This run uses the IHP SG13G2 PDK with a modified .lib file. The gates' delay, capacitance and power values were changed, so the results differ from those of the original IHP SG13G2. The other PDK files (.lef, .gds, wire RC) are unchanged.

$ cat src/rtl/mc_bus_responder.sv
// Asynchronous MCU bus slave: synchronizes the MCU strobes into the clock domain and exposes
// seven config registers, a command stream (0x07), a response stream (0x08) and status (0x09).
module mc_bus_responder #(
   parameter int MC_DATA_WIDTH = 16,
   parameter int MC_ADD_WIDTH  = 6
) (
   input  logic                       clock,
   input  logic                       reset,
   input  logic                       mc_ce,
   input  logic                       mc_we,
   input  logic                       mc_oe,
   input  logic [MC_ADD_WIDTH-1:0]    mc_add,
   input  logic [MC_DATA_WIDTH-1:0]   mc_data_i,
   output logic [MC_DATA_WIDTH-1:0]   mc_data_o,
   output logic                       mc_data_oe,
   output logic [7*MC_DATA_WIDTH-1:0] cfg_regs,
   output logic [MC_DATA_WIDTH-1:0]   cmd_data,
   output logic                       cmd_valid,
   input  logic                       cmd_ready,
   input  logic [MC_DATA_WIDTH-1:0]   rsp_data,
   input  logic                       rsp_valid,
   output logic                       rsp_ready
);

   localparam int W = MC_DATA_WIDTH;
   localparam logic [MC_ADD_WIDTH-1:0] ADDR_LAST_CFG = MC_ADD_WIDTH'(6);
   localparam logic [MC_ADD_WIDTH-1:0] ADDR_CMD      = MC_ADD_WIDTH'(7);
   localparam logic [MC_ADD_WIDTH-1:0] ADDR_RSP      = MC_ADD_WIDTH'(8);
   localparam logic [MC_ADD_WIDTH-1:0] ADDR_STATUS   = MC_ADD_WIDTH'(9);

   logic [1:0]              r_ce_s;
   logic [1:0]              r_we_s;
   logic [1:0]              r_oe_s;
   logic [MC_ADD_WIDTH-1:0] r_add_s1;
   logic [MC_ADD_WIDTH-1:0] r_add_s2;
   logic [W-1:0]            r_dat_s1;
   logic [W-1:0]            r_dat_s2;
   logic                    r_we_d;
   logic                    r_oe_d;
   logic [1:0]              r_settle;
   logic                    r_we_arm;
   logic                    r_oe_arm;
   logic                    r_rd_act;

   logic [W-1:0]            r_cfg [0:6];
   logic [W-1:0]            r_cmd_data;
   logic                    r_cmd_valid;
   logic                    r_ovf;
   logic                    r_unf;
   logic                    r_rsp_ready;
   logic [W-1:0]            r_data_o;
   logic                    r_data_oe;

   logic                    w_ce;
   logic                    w_we;
   logic                    w_oe;
   logic [MC_ADD_WIDTH-1:0] w_add;
   logic [W-1:0]            w_dat;
   logic                    w_wr_stb;
   logic                    w_rd_start;
   logic                    w_rd_end;
   logic                    w_pop_req;
   logic                    w_is_cfg;
   logic [W-1:0]            w_rd_mux;

   always_ff @(posedge clock or posedge reset) begin
      if (reset) begin
         r_ce_s   <= 2'b11;
         r_we_s   <= 2'b11;
         r_oe_s   <= 2'b11;
         r_add_s1 <= '0;
         r_add_s2 <= '0;
         r_dat_s1 <= '0;
         r_dat_s2 <= '0;
      end else begin
         r_ce_s   <= {r_ce_s[0], mc_ce};
         r_we_s   <= {r_we_s[0], mc_we};
         r_oe_s   <= {r_oe_s[0], mc_oe};
         r_add_s1 <= mc_add;
         r_add_s2 <= r_add_s1;
         r_dat_s1 <= mc_data_i;
         r_dat_s2 <= r_dat_s1;
      end
   end

   assign w_ce  = r_ce_s[1];
   assign w_we  = r_we_s[1];
   assign w_oe  = r_oe_s[1];
   assign w_add = r_add_s2;
   assign w_dat = r_dat_s2;

   // A strobe held low through reset must not count as an edge: the arms only set once the
   // synchronizers carry post-reset pin samples showing the idle level.
   always_ff @(posedge clock or posedge reset) begin
      if (reset) begin
         r_settle <= 2'd0;
         r_we_arm <= 1'b0;
         r_oe_arm <= 1'b0;
         r_we_d   <= 1'b1;
         r_oe_d   <= 1'b1;
      end else begin
         if (r_settle != 2'd2) r_settle <= r_settle + 2'd1;
         if (r_settle == 2'd2 && w_we) r_we_arm <= 1'b1;
         if (r_settle == 2'd2 && w_oe) r_oe_arm <= 1'b1;
         r_we_d <= w_we;
         r_oe_d <= w_oe;
      end
   end

   assign w_wr_stb   = r_we_arm && r_we_d && !w_we && !w_ce;
   assign w_rd_start = r_oe_arm && r_oe_d && !w_oe && !w_ce && w_we;
   assign w_rd_end   = r_rd_act && !r_oe_d && w_oe && !w_ce;
   assign w_pop_req  = w_rd_end && (w_add == ADDR_RSP);
   assign w_is_cfg   = (w_add <= ADDR_LAST_CFG);

   // A read stays open only while chip enable is held and no write overlaps it.
   always_ff @(posedge clock or posedge reset) begin
      if (reset) begin
         r_rd_act <= 1'b0;
      end else if (w_ce || !w_we) begin
         r_rd_act <= 1'b0;
      end else if (w_rd_start) begin
         r_rd_act <= 1'b1;
      end else if (w_rd_end) begin
         r_rd_act <= 1'b0;
      end
   end

   always_ff @(posedge clock or posedge reset) begin
      if (reset) begin
         for (int i = 0; i < 7; i++) r_cfg[i] <= '0;
         r_cmd_data  <= '0;
         r_cmd_valid <= 1'b0;
         r_ovf       <= 1'b0;
         r_unf       <= 1'b0;
         r_rsp_ready <= 1'b0;
      end else begin
         if (r_cmd_valid && cmd_ready) r_cmd_valid <= 1'b0;
         if (w_wr_stb && w_is_cfg) r_cfg[w_add[2:0]] <= w_dat;
         if (w_wr_stb && w_add == ADDR_STATUS) begin
            r_ovf <= 1'b0;
            r_unf <= 1'b0;
         end
         // Later assignments win, so the set paths override the status clear.
         if (w_wr_stb && w_add == ADDR_CMD) begin
            if (r_cmd_valid) begin
               r_ovf <= 1'b1;
            end else begin
               r_cmd_data  <= w_dat;
               r_cmd_valid <= 1'b1;
            end
         end
         if (w_pop_req && !rsp_valid) r_unf <= 1'b1;
         r_rsp_ready <= w_pop_req && rsp_valid;
      end
   end

   always_comb begin
      w_rd_mux = '0;
      if (w_is_cfg) begin
         w_rd_mux = r_cfg[w_add[2:0]];
      end else if (w_add == ADDR_CMD) begin
         w_rd_mux = r_cmd_data;
      end else if (w_add == ADDR_RSP) begin
         w_rd_mux = rsp_valid ? rsp_data : '0;
      end else if (w_add == ADDR_STATUS) begin
         w_rd_mux = {{(W-4){1'b0}}, r_ovf, r_unf, r_cmd_valid, rsp_valid};
      end
   end

   always_ff @(posedge clock or posedge reset) begin
      if (reset) begin
         r_data_o  <= '0;
         r_data_oe <= 1'b0;
      end else begin
         r_data_o  <= w_rd_mux;
         r_data_oe <= r_oe_arm && !w_ce && !w_oe && w_we;
      end
   end

   generate
      for (genvar gi = 0; gi < 7; gi++) begin : g_cfg_out
         assign cfg_regs[gi*W +: W] = r_cfg[gi];
      end
   endgenerate

   assign cmd_data   = r_cmd_data;
   assign cmd_valid  = r_cmd_valid;
   assign rsp_ready  = r_rsp_ready;
   assign mc_data_o  = r_data_o;
   assign mc_data_oe = r_data_oe;

endmodule

$ cat config.mk
export PLATFORM = ihp-sg13g2
export DESIGN_NAME = mc_bus_responder
export DESIGN_NICKNAME = d
export VERILOG_FILES = /design/src/rtl/mc_bus_responder.sv
export SDC_FILE = /design/constraint.sdc
export NUM_CORES = 1
export LEC_CHECK = 0
export BUFFER_PORTS_ARGS = -buffer_cell sg13g2_buf_1
export CAP_MARGIN = 20
export CORE_ASPECT_RATIO = 1.5
export CORE_MARGIN = 20
export CORE_UTILIZATION = 30
export DETAILED_ROUTE_END_ITERATION = 16
export GPL_TIMING_DRIVEN = 0
export LIB_FILES = /design/modified/sg13g2_stdcell_typ_1p20V_25C.lib
export PLACE_DENSITY = 0.56
export SYNTH_ARGS = -nofsm -noshare
export SYNTH_HDL_FRONTEND = slang
export SYNTH_SLANG_ARGS = --single-unit
export TNS_END_PERCENT = 50
$ cat constraint.sdc
create_clock -name clock -period 6.9 [get_ports clock]
set_input_delay 1.38 -clock clock [delete_from_list [all_inputs] [get_ports clock]]
set_output_delay 1.38 -clock clock [all_outputs]
set_load 0.005 [all_outputs]
$ cat ihp-sg13g2_excerpts/config.mk
# From ihp-sg13g2/config.mk (excerpt)
# The design's config.mk overrides what is set with ?=.
export DONT_USE_CELLS += \
sg13g2_lgcp_1 \
sg13g2_sighold \
sg13g2_slgcp_1 \
sg13g2_dfrbp_2
export IO_PLACER_V ?= Metal2
export IO_PLACER_H ?= Metal3
export CORE_MARGIN ?= 17.5
export PLACE_DENSITY ?= 0.65
export MIN_ROUTING_LAYER    ?= Metal2
export MAX_ROUTING_LAYER    ?= Metal5
$ cat ihp-sg13g2_excerpts/tech.lef
# From ihp-sg13g2/lef/sg13g2_tech.lef (excerpt)
LAYER Metal2
  TYPE ROUTING ;
  DIRECTION VERTICAL ;
  PITCH 0.48 ;
  WIDTH 0.20 ;
END Metal2
LAYER Metal3
  TYPE ROUTING ;
  DIRECTION HORIZONTAL ;
  PITCH 0.42 ;
  WIDTH 0.20 ;
END Metal3
LAYER Metal4
  TYPE ROUTING ;
  DIRECTION VERTICAL ;
  PITCH 0.48 ;
  WIDTH 0.20 ;
END Metal4
LAYER Metal5
  TYPE ROUTING ;
  DIRECTION HORIZONTAL ;
  PITCH 0.42 ;
  WIDTH 0.20 ;
END Metal5
# From ihp-sg13g2/lef/sg13g2_stdcell.lef (excerpt)
SITE CoreSite
  CLASS CORE ;
  SIZE 0.48 BY 3.78 ;
END CoreSite
$ cat ihp-sg13g2_excerpts/setRC.tcl
# From ihp-sg13g2/setRC.tcl (excerpt)
# Resistance in kohm and capacitance in pF, per um of wire. Final timing uses extracted values instead.
set_layer_rc -layer Metal2 -resistance 2.53519E-03 -capacitance 1.69121E-04
set_layer_rc -layer Metal3 -resistance 1.54329E-03 -capacitance 1.82832E-04
set_layer_rc -layer Metal4 -resistance 6.31424E-04 -capacitance 1.66454E-04
set_layer_rc -layer Metal5 -resistance 6.84051E-04 -capacitance 8.57431E-05
set_wire_rc -signal -resistance 2.07259E-03 -capacitance 1.73072E-04
set_wire_rc -clock -resistance 2.48603E-03 -capacitance 1.44812E-04
$ cat ihp-sg13g2_excerpts/modified/cells.lib
/* modified .lib: these are not the original PDK's values */
/* An excerpt, not the whole library; the values are the modified ones that the flow read. Cells:
   for some kinds of gate, the type with the most total area after synthesis. Some cells of the
   worst setup path after synthesis are included. Some of that path's arcs have their delay table,
   with only the index points near the path's slews and loads. Of an arc's conditions, only those
   that set its delay on the path are kept. The other tables are samples, cut to their first index
   points. Everything else is left out. */
/* /design/modified/sg13g2_stdcell_typ_1p20V_25C.lib (modified) */
library (sg13g2_stdcell_typ_1p20V_25C) {
  delay_model : table_lookup;
  capacitive_load_unit (1,pf);
  leakage_power_unit : "1pW";
  time_unit : "1ns";
  voltage_unit : "1V";
  nom_voltage : 1.2;
  power_lut_template (POWER_7x7ds1) {
    variable_1 : input_transition_time;
    variable_2 : total_output_net_capacitance;
  }
  lu_table_template (TIMING_DELAY_7x7ds1) {
    variable_1 : input_net_transition;
    variable_2 : total_output_net_capacitance;
  }
  power_lut_template (passive_POWER_7x1ds1) {
    variable_1 : input_transition_time;
  }
  cell (sg13g2_a22oi_1) {
    area : 10.8486;
    cell_leakage_power : 269.398;
    pin (Y) {
      direction : "output";
      function : "!((A1*A2)+(B1*B2))";
      timing () {
        related_pin : "A2";
        timing_sense : negative_unate;
        timing_type : combinational;
        when : "(A1 * B1)";
        cell_rise (TIMING_DELAY_7x7ds1) {
          index_1 ("0.0186, 0.0966, 0.174");
          index_2 ("0.001, 0.0234");
          values ( \
            "0.0527966, 0.165266", \
            "0.078636, 0.194318", \
            "0.0948116, 0.218705" \
          );
        }
      }
      internal_power () {
        related_pin : "B2";
        rise_power (POWER_7x7ds1) {
          index_1 ("0.0186, 0.0966");
          index_2 ("0.001, 0.0234, 0.039");
          values ( \
            "0.00445081, 0.00487109, 0.00485081", \
            "0.00399535, 0.00448218, 0.00458609" \
          );
        }
      }
    }
    pin (A1) {
      direction : "input";
      capacitance : 0.00245185;
    }
    pin (A2) {
      direction : "input";
      capacitance : 0.0024456;
    }
    pin (B1) {
      direction : "input";
      capacitance : 0.00239992;
    }
    pin (B2) {
      direction : "input";
      capacitance : 0.00238216;
    }
  }
  cell (sg13g2_and2_1) {
    area : 9.072;
    cell_leakage_power : 136.234;
    pin (X) {
      direction : "output";
      function : "(A*B)";
      timing () {
        related_pin : "A";
        timing_sense : positive_unate;
        timing_type : combinational;
        cell_fall (TIMING_DELAY_7x7ds1) {
          index_1 ("0.0186, 0.0966");
          index_2 ("0.001, 0.0234, 0.039");
          values ( \
            "0.0321369, 0.0640099, 0.0839165", \
            "0.0512644, 0.0839319, 0.103919" \
          );
        }
      }
    }
    pin (A) {
      direction : "input";
      capacitance : 0.00203405;
    }
    pin (B) {
      direction : "input";
      capacitance : 0.0020289;
    }
  }
  cell (sg13g2_buf_2) {
    area : 9.072;
    pin (X) {
      direction : "output";
      function : "A";
      timing () {
        related_pin : "A";
        timing_sense : positive_unate;
        timing_type : combinational;
        cell_fall (TIMING_DELAY_7x7ds1) {
          index_1 ("0.0186, 0.0966, 0.174");
          index_2 ("0.001, 0.0468, 0.078");
          values ( \
            "0.0421229, 0.0845719, 0.108817", \
            "0.0671568, 0.110503, 0.134807", \
            "0.0836156, 0.128276, 0.152685" \
          );
        }
      }
    }
    pin (A) {
      direction : "input";
      capacitance : 0.00275022;
    }
  }
  cell (sg13g2_buf_8) {
    area : 23.5872;
    cell_leakage_power : 748.105;
    pin (X) {
      direction : "output";
      function : "A";
      timing () {
        related_pin : "A";
        timing_sense : positive_unate;
        timing_type : combinational;
        cell_fall (TIMING_DELAY_7x7ds1) {
          index_1 ("0.0186, 0.0966");
          index_2 ("0.001, 0.1872");
          values ( \
            "0.0434982, 0.088723", \
            "0.0691366, 0.115196" \
          );
        }
      }
    }
    pin (A) {
      direction : "input";
      capacitance : 0.00899407;
    }
  }
  cell (sg13g2_dfrbpq_1) {
    area : 48.9888;
    cell_leakage_power : 949.56;
    pin (Q) {
      direction : "output";
      function : "IQ";
      timing () {
        related_pin : "CLK";
        timing_sense : non_unate;
        timing_type : rising_edge;
        cell_rise (TIMING_DELAY_7x7ds1) {
          index_1 ("0.0186, 0.0966, 0.174");
          index_2 ("0.001, 0.0234, 0.039");
          values ( \
            "0.131302, 0.186107, 0.222492", \
            "0.162862, 0.21815, 0.254633", \
            "0.184424, 0.23961, 0.276084" \
          );
        }
      }
    }
    pin (CLK) {
      direction : "input";
      capacitance : 0.00274198;
      internal_power () {
        rise_power (passive_POWER_7x1ds1) {
          index_1 ("0.0186, 0.0966, 0.174");
          values ( \
            "0.0129248, 0.0124728, 0.0125037" \
          );
        }
      }
    }
    pin (D) {
      direction : "input";
      capacitance : 0.00140542;
    }
    pin (RESET_B) {
      direction : "input";
      capacitance : 0.00503579;
    }
    ff (IQ,IQN) {
      clear : "RESET_B'";
      clocked_on : "CLK";
      next_state : "D";
    }
  }
  cell (sg13g2_inv_1) {
    area : 5.4432;
    cell_leakage_power : 109.626;
    pin (Y) {
      direction : "output";
      function : "!(A)";
      timing () {
        related_pin : "A";
        timing_sense : negative_unate;
        timing_type : combinational;
        cell_rise (TIMING_DELAY_7x7ds1) {
          index_1 ("0.0186, 0.0966, 0.174");
          index_2 ("0.001, 0.0234, 0.039");
          values ( \
            "0.0108993, 0.0449954, 0.0679126", \
            "0.0211117, 0.0675109, 0.0913413", \
            "0.0262134, 0.0853459, 0.111956" \
          );
        }
      }
    }
    pin (A) {
      direction : "input";
      capacitance : 0.00237998;
    }
  }
  cell (sg13g2_mux2_1) {
    area : 18.144;
    cell_leakage_power : 401.533;
    pin (X) {
      direction : "output";
      function : "(!S*A0)+(S*A1)";
      timing () {
        related_pin : "A0";
        timing_sense : positive_unate;
        timing_type : combinational;
        cell_rise (TIMING_DELAY_7x7ds1) {
          index_1 ("0.0186, 0.0966, 0.174");
          index_2 ("0.001, 0.0234");
          values ( \
            "0.0567666, 0.107509", \
            "0.0822841, 0.133266", \
            "0.0996486, 0.151272" \
          );
        }
      }
      internal_power () {
        related_pin : "S";
        rise_power (POWER_7x7ds1) {
          index_1 ("0.0186, 0.0966");
          index_2 ("0.001, 0.0234, 0.039");
          values ( \
            "0.0107106, 0.0111597, 0.0111921", \
            "0.0106028, 0.0110291, 0.0110981" \
          );
        }
      }
    }
    pin (A0) {
      direction : "input";
      capacitance : 0.00311422;
    }
    pin (A1) {
      direction : "input";
      capacitance : 0.00323076;
    }
    pin (S) {
      direction : "input";
      capacitance : 0.00565635;
    }
  }
  cell (sg13g2_nand2b_1) {
    area : 9.072;
    cell_leakage_power : 218.651;
    pin (Y) {
      direction : "output";
      function : "!(!A_N*B)";
      timing () {
        related_pin : "B";
        timing_sense : negative_unate;
        timing_type : combinational;
        cell_fall (TIMING_DELAY_7x7ds1) {
          index_1 ("0.0186, 0.0966");
          index_2 ("0.001, 0.0234");
          values ( \
            "0.0306629, 0.10733", \
            "0.049547, 0.136052" \
          );
        }
      }
    }
    pin (A_N) {
      direction : "input";
      capacitance : 0.0017489;
    }
    pin (B) {
      direction : "input";
      capacitance : 0.00235979;
    }
  }
  cell (sg13g2_nor2_1) {
    area : 7.2576;
    cell_leakage_power : 101.167;
    pin (Y) {
      direction : "output";
      function : "!(A+B)";
      timing () {
        related_pin : "A";
        timing_sense : negative_unate;
        timing_type : combinational;
        cell_rise (TIMING_DELAY_7x7ds1) {
          index_1 ("0.0186, 0.0966");
          index_2 ("0.001, 0.0234, 0.039");
          values ( \
            "0.0234908, 0.0968335, 0.14711", \
            "0.0367419, 0.114262, 0.164708" \
          );
        }
      }
    }
    pin (A) {
      direction : "input";
      capacitance : 0.00282783;
    }
    pin (B) {
      direction : "input";
      capacitance : 0.00271473;
    }
  }
  cell (sg13g2_o21ai_1) {
    area : 9.072;
    cell_leakage_power : 212.755;
    pin (Y) {
      direction : "output";
      function : "!((A1+A2)*B1)";
      timing () {
        related_pin : "A1";
        timing_sense : negative_unate;
        timing_type : combinational;
        cell_rise (TIMING_DELAY_7x7ds1) {
          index_1 ("0.0186, 0.0966, 0.174");
          index_2 ("0.001, 0.0234");
          values ( \
            "0.0320839, 0.107341", \
            "0.0457672, 0.122895", \
            "0.0546643, 0.136207" \
          );
        }
      }
    }
    pin (A1) {
      direction : "input";
      capacitance : 0.00252866;
    }
    pin (A2) {
      direction : "input";
      capacitance : 0.00250545;
    }
    pin (B1) {
      direction : "input";
      capacitance : 0.00240722;
    }
  }
  cell (sg13g2_or2_1) {
    area : 9.072;
    cell_leakage_power : 214.854;
    pin (X) {
      direction : "output";
      function : "(A+B)";
      timing () {
        related_pin : "A";
        timing_sense : positive_unate;
        timing_type : combinational;
        cell_rise (TIMING_DELAY_7x7ds1) {
          index_1 ("0.0186, 0.0966");
          index_2 ("0.001, 0.0234, 0.039");
          values ( \
            "0.0479117, 0.10399, 0.140908", \
            "0.0795008, 0.136024, 0.172987" \
          );
        }
      }
    }
    pin (A) {
      direction : "input";
      capacitance : 0.00232062;
    }
    pin (B) {
      direction : "input";
      capacitance : 0.00215929;
    }
  }
  cell (sg13g2_xor2_1) {
    area : 14.5152;
    cell_leakage_power : 236.566;
    pin (X) {
      direction : "output";
      function : "(A^B)";
      timing () {
        related_pin : "A";
        timing_sense : non_unate;
        timing_type : combinational;
        cell_rise (TIMING_DELAY_7x7ds1) {
          index_1 ("0.0186, 0.0966, 0.174");
          index_2 ("0.001, 0.0234, 0.039");
          values ( \
            "0.0352357, 0.1144, 0.16862", \
            "0.0524038, 0.13426, 0.188656", \
            "0.06291, 0.150978, 0.205829" \
          );
        }
      }
    }
    pin (A) {
      direction : "input";
      capacitance : 0.00608999;
    }
    pin (B) {
      direction : "input";
      capacitance : 0.00544375;
    }
  }
}
# results with the modified .lib
-- Word-level counts from Yosys, hierarchy flattened
Cells that the tools add are included.
- register bits: 206
- output and inout port bits: 147
- $add $sub $neg: 1
- order comparisons: 3
- equal/unequal tests: 5
- mux-type cells: 22
- bitwise operators: 2
- reduce and logical (&&, ||, !) cells: 32
- operators by type and width (cell ; count):
    112-bit bitwise mux ; 1
    16-bit 2-to-1 mux ; 7
    16-bit binary-select mux with 3-bit select ; 1
    16-bit demux with 3-bit select ; 1
    1-bit logical AND ; 23
    6-bit by 4-bit equality test with 1-bit output (second input constant) ; 2
    1-bit 2-to-1 mux ; 11
    6-bit by 3-bit equality test with 1-bit output (second input constant) ; 1
    6-bit by 3-bit <= comparator with 1-bit output (second input constant) ; 1
    1-bit logical NOT ; 5
    4-bit >= comparator (second input constant) ; 1
    4-bit by 1-bit < comparator with 1-bit output (second input constant) ; 1
    4-bit 2-to-1 mux ; 1
    3-bit inverter with 4-bit output ; 1
    3-bit nonzero test ; 1
    2-bit by 1-bit adder with 2-bit output (second input constant) ; 1
    2-bit equality test (second input constant) ; 1
    2-bit != test (second input constant) ; 1
    2-bit AND reduction ; 1
    2-bit nonzero test ; 1
    1-bit logical OR ; 1
    1-bit inverter ; 1

-- Depth between registers and ports, before layout
- depth after elaboration: 7
- depth in mapped cells: 9
- depth with buffers taken out: 5

-- Least setup slack after synthesis
OpenSTA, ideal clock, no wires.
- path type: input-to-reg
- start: in rsp_valid
- end: reg r_data_o[13], in the netlist mc_data_o[13]
- setup time: 0.100 ns
- arrival: 1.625 ns
- data required time: 6.800 ns
- setup slack: 5.175 ns
- cell stages on the path: 5
- buffers on the path: 2
- path through: and2_1 buf_2 buf_8 a22oi_1 nand2b_1
- word-level cells in the longest chain between the ends: 4
- ends and longest elaborated chain (item ; RTL line ; text):
    start, declared ; 21 ; input logic rsp_valid,
    16-bit 2-to-1 mux ; 165 ; w_rd_mux = rsp_valid ? rsp_data : '0;
    16-bit 2-to-1 mux ; 164 ; end else if (w_add == ADDR_RSP) begin
    16-bit 2-to-1 mux ; 162 ; end else if (w_add == ADDR_CMD) begin
    16-bit 2-to-1 mux ; 160 ; if (w_is_cfg) begin
    named net w_rd_mux[13] ; 64 ; logic [W-1:0] w_rd_mux;
    end signal, assigned ; 176 ; r_data_o <= w_rd_mux;
    end, declared ; 51 ; logic [W-1:0] r_data_o;
The timed path passes the listed nets, and every way through them passes these cells.
A chain may end at the register's enable or synchronous reset.

-- The excerpt's cells in the synthesized netlist
- cells by type (cell ; count ; total area (um^2)):
    dfrbpq_1 ; 206 ; 10091.7
    mux2_1 ; 149 ; 2703.5
    a22oi_1 ; 29 ; 314.6
    buf_8 ; 13 ; 306.6
    o21ai_1 ; 19 ; 172.4
    nand2b_1 ; 13 ; 117.9
    nor2_1 ; 13 ; 94.3
    buf_2 ; 8 ; 72.6
    inv_1 ; 13 ; 70.8
    and2_1 ; 4 ; 36.3
    or2_1 ; 2 ; 18.1
    xor2_1 ; 1 ; 14.5
    other types (21) ; 120 ; 1584.0
    all cells ; 590 ; 15597.3

-- Slew, load and delay along the worst setup path after synthesis
OpenSTA, ideal clock, no wires.
- path type: input-to-reg
- input arrival: 1.3800 ns
- arc by arc (cell ; pins ; edge in and out ; slew at the input (ns) ; load (pF) ; arc delay (ns) ; arrival at the output (ns)):
    and2_1 ; A -> X ; fall -> fall ; 0.0000 ; 0.0027 ; 0.0300 ; 1.4100
    buf_2 ; A -> X ; fall -> fall ; 0.0117 ; 0.0233 ; 0.0605 ; 1.4705
    buf_8 ; A -> X ; fall -> fall ; 0.0330 ; 0.0238 ; 0.0538 ; 1.5243
    a22oi_1 ; A2 -> Y ; fall -> rise ; 0.0172 ; 0.0024 ; 0.0596 ; 1.5839
    nand2b_1 ; B -> Y ; rise -> fall ; 0.0568 ; 0.0014 ; 0.0414 ; 1.6253
- arrival: 1.6253 ns
- data required time: 6.8003 ns
- setup slack: 5.1750 ns

# results with the modified .lib
==> metrics.yaml <==
antenna_cells: 0
setup_viol: 0
layout-drive-gt1-share_pct: 8.19
start_kind: "primary input"
synth_top_flop_cell: "dfrbpq_1"
io_buffers: 191
setup.worst_path.class: "primary input to async pin"
yosys-top-cells-area: "dfrbpq_1, mux2_1, a22oi_1"
power_density_nw_per_um2: 172
cp_common_cell: "buf_1"
hold_slack_ns: 0.156
synth.top_cell.area_share_pct: 64.7
grt_pass1_vias: 6102
place_congestion: 0.544
synthSimpleGateAreaFrac_pct: 5.14
cts_made_buffers: 31
outcome: "finished, final reports clean"
synth_warnings: 1
avgViaCountPerCell: 6.41
cts.clk_slew.worst_paths_ns: 0.02
synth.area.mux_share_pct: 19.3
cts_tree: "done"
min_path_type: "register to register"
finalHoldViolCount: 0
post-route-period-util_pct: 31.6
synth_comb_area_leader: "multiplexers"
max_freq_mhz: 459
crit_chain: "buf_1 -> inv_1 -> buf_1 -> buf_1 -> buf_1 -> buf_1 -> buf_1"
tapCellCount: 0
netlist_instances: 590
clkLatencyLatePin_ns: 0.20
max_stage_delay_ns: 0.17
start_util_pct: 30.4
worstMarginPinSlew_ns: 0.348
root_buffer: "buf_8"
drv_fanout: 0
avgSynthCellArea_um2: 26.4
wl_per_cell_um: 49.0
die-area_um2: 72200
post-dp-hpwl_um: 33700
syn-cell-area_um2: 15600
worstPathRequired_ns: 6.96
num-nets-final: 923
drv_cap: 0
ant_nets: 0
max-clock-path-buffers: 3
cp_slowest_cell: "buf_1"
cpLargestDelayFamily: "buffers and inverters"
cp_num_buf_inv: 7
coreArea_um2: 51300
clock-sinks: 206
pin_count: 192
cts_setup_buffers: 0
cts-resized-gates: 0
grt_pass1_wl_um: 58600
dr.first_iter.drc_count: 373
crit_arrival_ns: 2.24
antenna_found_initial: 0
ys_seq_elements: 206
fp.dieW_um: 226
grt_max_degree: 9
areaGrowthSynthToFinish_pct: 20.8
synth_compound_area_share_pct: 4.86
critPathMaxFanout: 8
gr-total-overflow: 0
yosysTopAreaCell: "dfrbpq_1"
fp.dieH_um: 319
rsz0062_at_grt: "no"
ys_types: 33
power_mw: 3.24
timing.slew.headroom_pct: 86.1
via_count: 5634
drc: 0
fin_skew_ns: 0.00728
p_leak_nw: 2360
grtUsageTotal_pct: 7.83
rows: 73
maxSlewViolCount: 0
seq_area_frac_synth_pct: 64.7
synth_common_cells: "dfrbpq_1, mux2_1, a22oi_1"
synth-xor-area-share_pct: 0.0931
htreeDepth: 2
endpoint_kind: "async pin"
ir_drop_mv: 2.42
synth_nets: 635
tns_ns: 0
synth_most_common_cell: "dfrbpq_1"
drt-total-wl_um: 43000
drtPass1Iterations: 4
postCtsHoldBufs: 0
period_minus_slack_ns: 2.18
-- worst reg2reg max path: stages, from the launching register on --
cell,delay (ns)
dfrbpq_1,0.15
buf_8,0.05
buf_1,0.10
nand3_1,0.11
and2_2,0.07
buf_8,0.05
buf_1,0.11
nand4_1,0.06
buf_4,0.12
buf_16,0.07
buf_1,0.24
mux2_1,0.17
-- per-layer routing --
layer	GRT usage, %	share of wire, %	up-vias	routed length (µm)
Metal2	19.3	52	2688	22300
Metal1	-	-	2864	-
Metal3	12.2	44	82	19100
Metal5	0	0	-	0
Metal4	0.578	3.9	0	1670
-- per-stage QoR --
step	util [%]	cells	cell area, µm²	setup slack, ns
floorplan	-	590	15600	3.55
global placement	33.1	781	17000	2.68
detailed placement	34.0	845	17400	4.50
CTS	36.8	879	18800	4.73
global route	36.8	879	18800	4.68
finish	36.8	879	18800	4.72
-- power breakdown --
| group | total, mW | internal [mW] | switching [mW] |
|---|---|---|---|
| combinational | 0.131 | 0.0634 | 0.0675 |
| clock | 1.15 | 0.791 | 0.353 |
| sequential | 1.97 | 1.95 | 0.0176 |
-- area by class of cell --
type	count	area (µm²)
inverters	13	70.8
plain buffers	54	853
clock inverters	1	7.26
multi-input cells	317	4580
fillers	3134	32400
flip-flops and latches	206	10100
clock buffers	33	1390
repair buffers	255	1850
-- registers in the layout, summed over array words and instances (netlist names), 6 cells and up --
signal / flops
cfg_regs: 112
cmd_data: 16
mc_data_o: 16
r_dat_s1: 16
r_dat_s2: 16
r_add_s1: 6
r_add_s2: 6
-- layout by cell type, fill, tap and decap left out, types with 8 or more instances in the layout --
cell      count
buf_1       277
dfrbpq_1    206
mux2_1      149
buf_16       33
a22oi_1      29
o21ai_1      19
buf_8        18
a21oi_1      14
inv_1        13
nand2_1      13
nand2b_1     13
nor2_1       13
nand3_1       9
a221oi_1      9
buf_2         8
mux4_1        8
-- cell families (layout without fill, tap and decap cells) --
group / after synthesis / after routing
buffers and inverters: 67 / 356
AO/OA/AOI/OAI: 72 / 72
XOR/XNOR: 1 / 1
multiplexers: 157 / 157
AND/OR/NAND/NOR: 87 / 87
flip-flops: 206 / 206
-- worst paths after layout --
kind | start | end | slack (ns) | cells after the start
worst max-delay path | reset | mc_data_o[15]$_DFF_PP0_ | 4.72 | 7
worst min register to register | r_dat_s1[15]$_DFF_PP0_ | r_dat_s2[15]$_DFF_PP0_ | 0.16 | 0
min in group asynchronous | reset | r_dat_s2[8]$_DFF_PP0_ | 1.63 | 4
worst min-delay path | r_dat_s1[15]$_DFF_PP0_ | r_dat_s2[15]$_DFF_PP0_ | 0.16 | 0
max in group clock | rsp_valid | mc_data_o[7]$_DFF_PP0_ | 4.97 | 7
worst max register to register | r_add_s2[1]$_DFF_PP0_ | cfg_regs[35]$_DFFE_PP0P_ | 5.52 | 11
No activity file was read; power rests on OpenSTA's default activity.
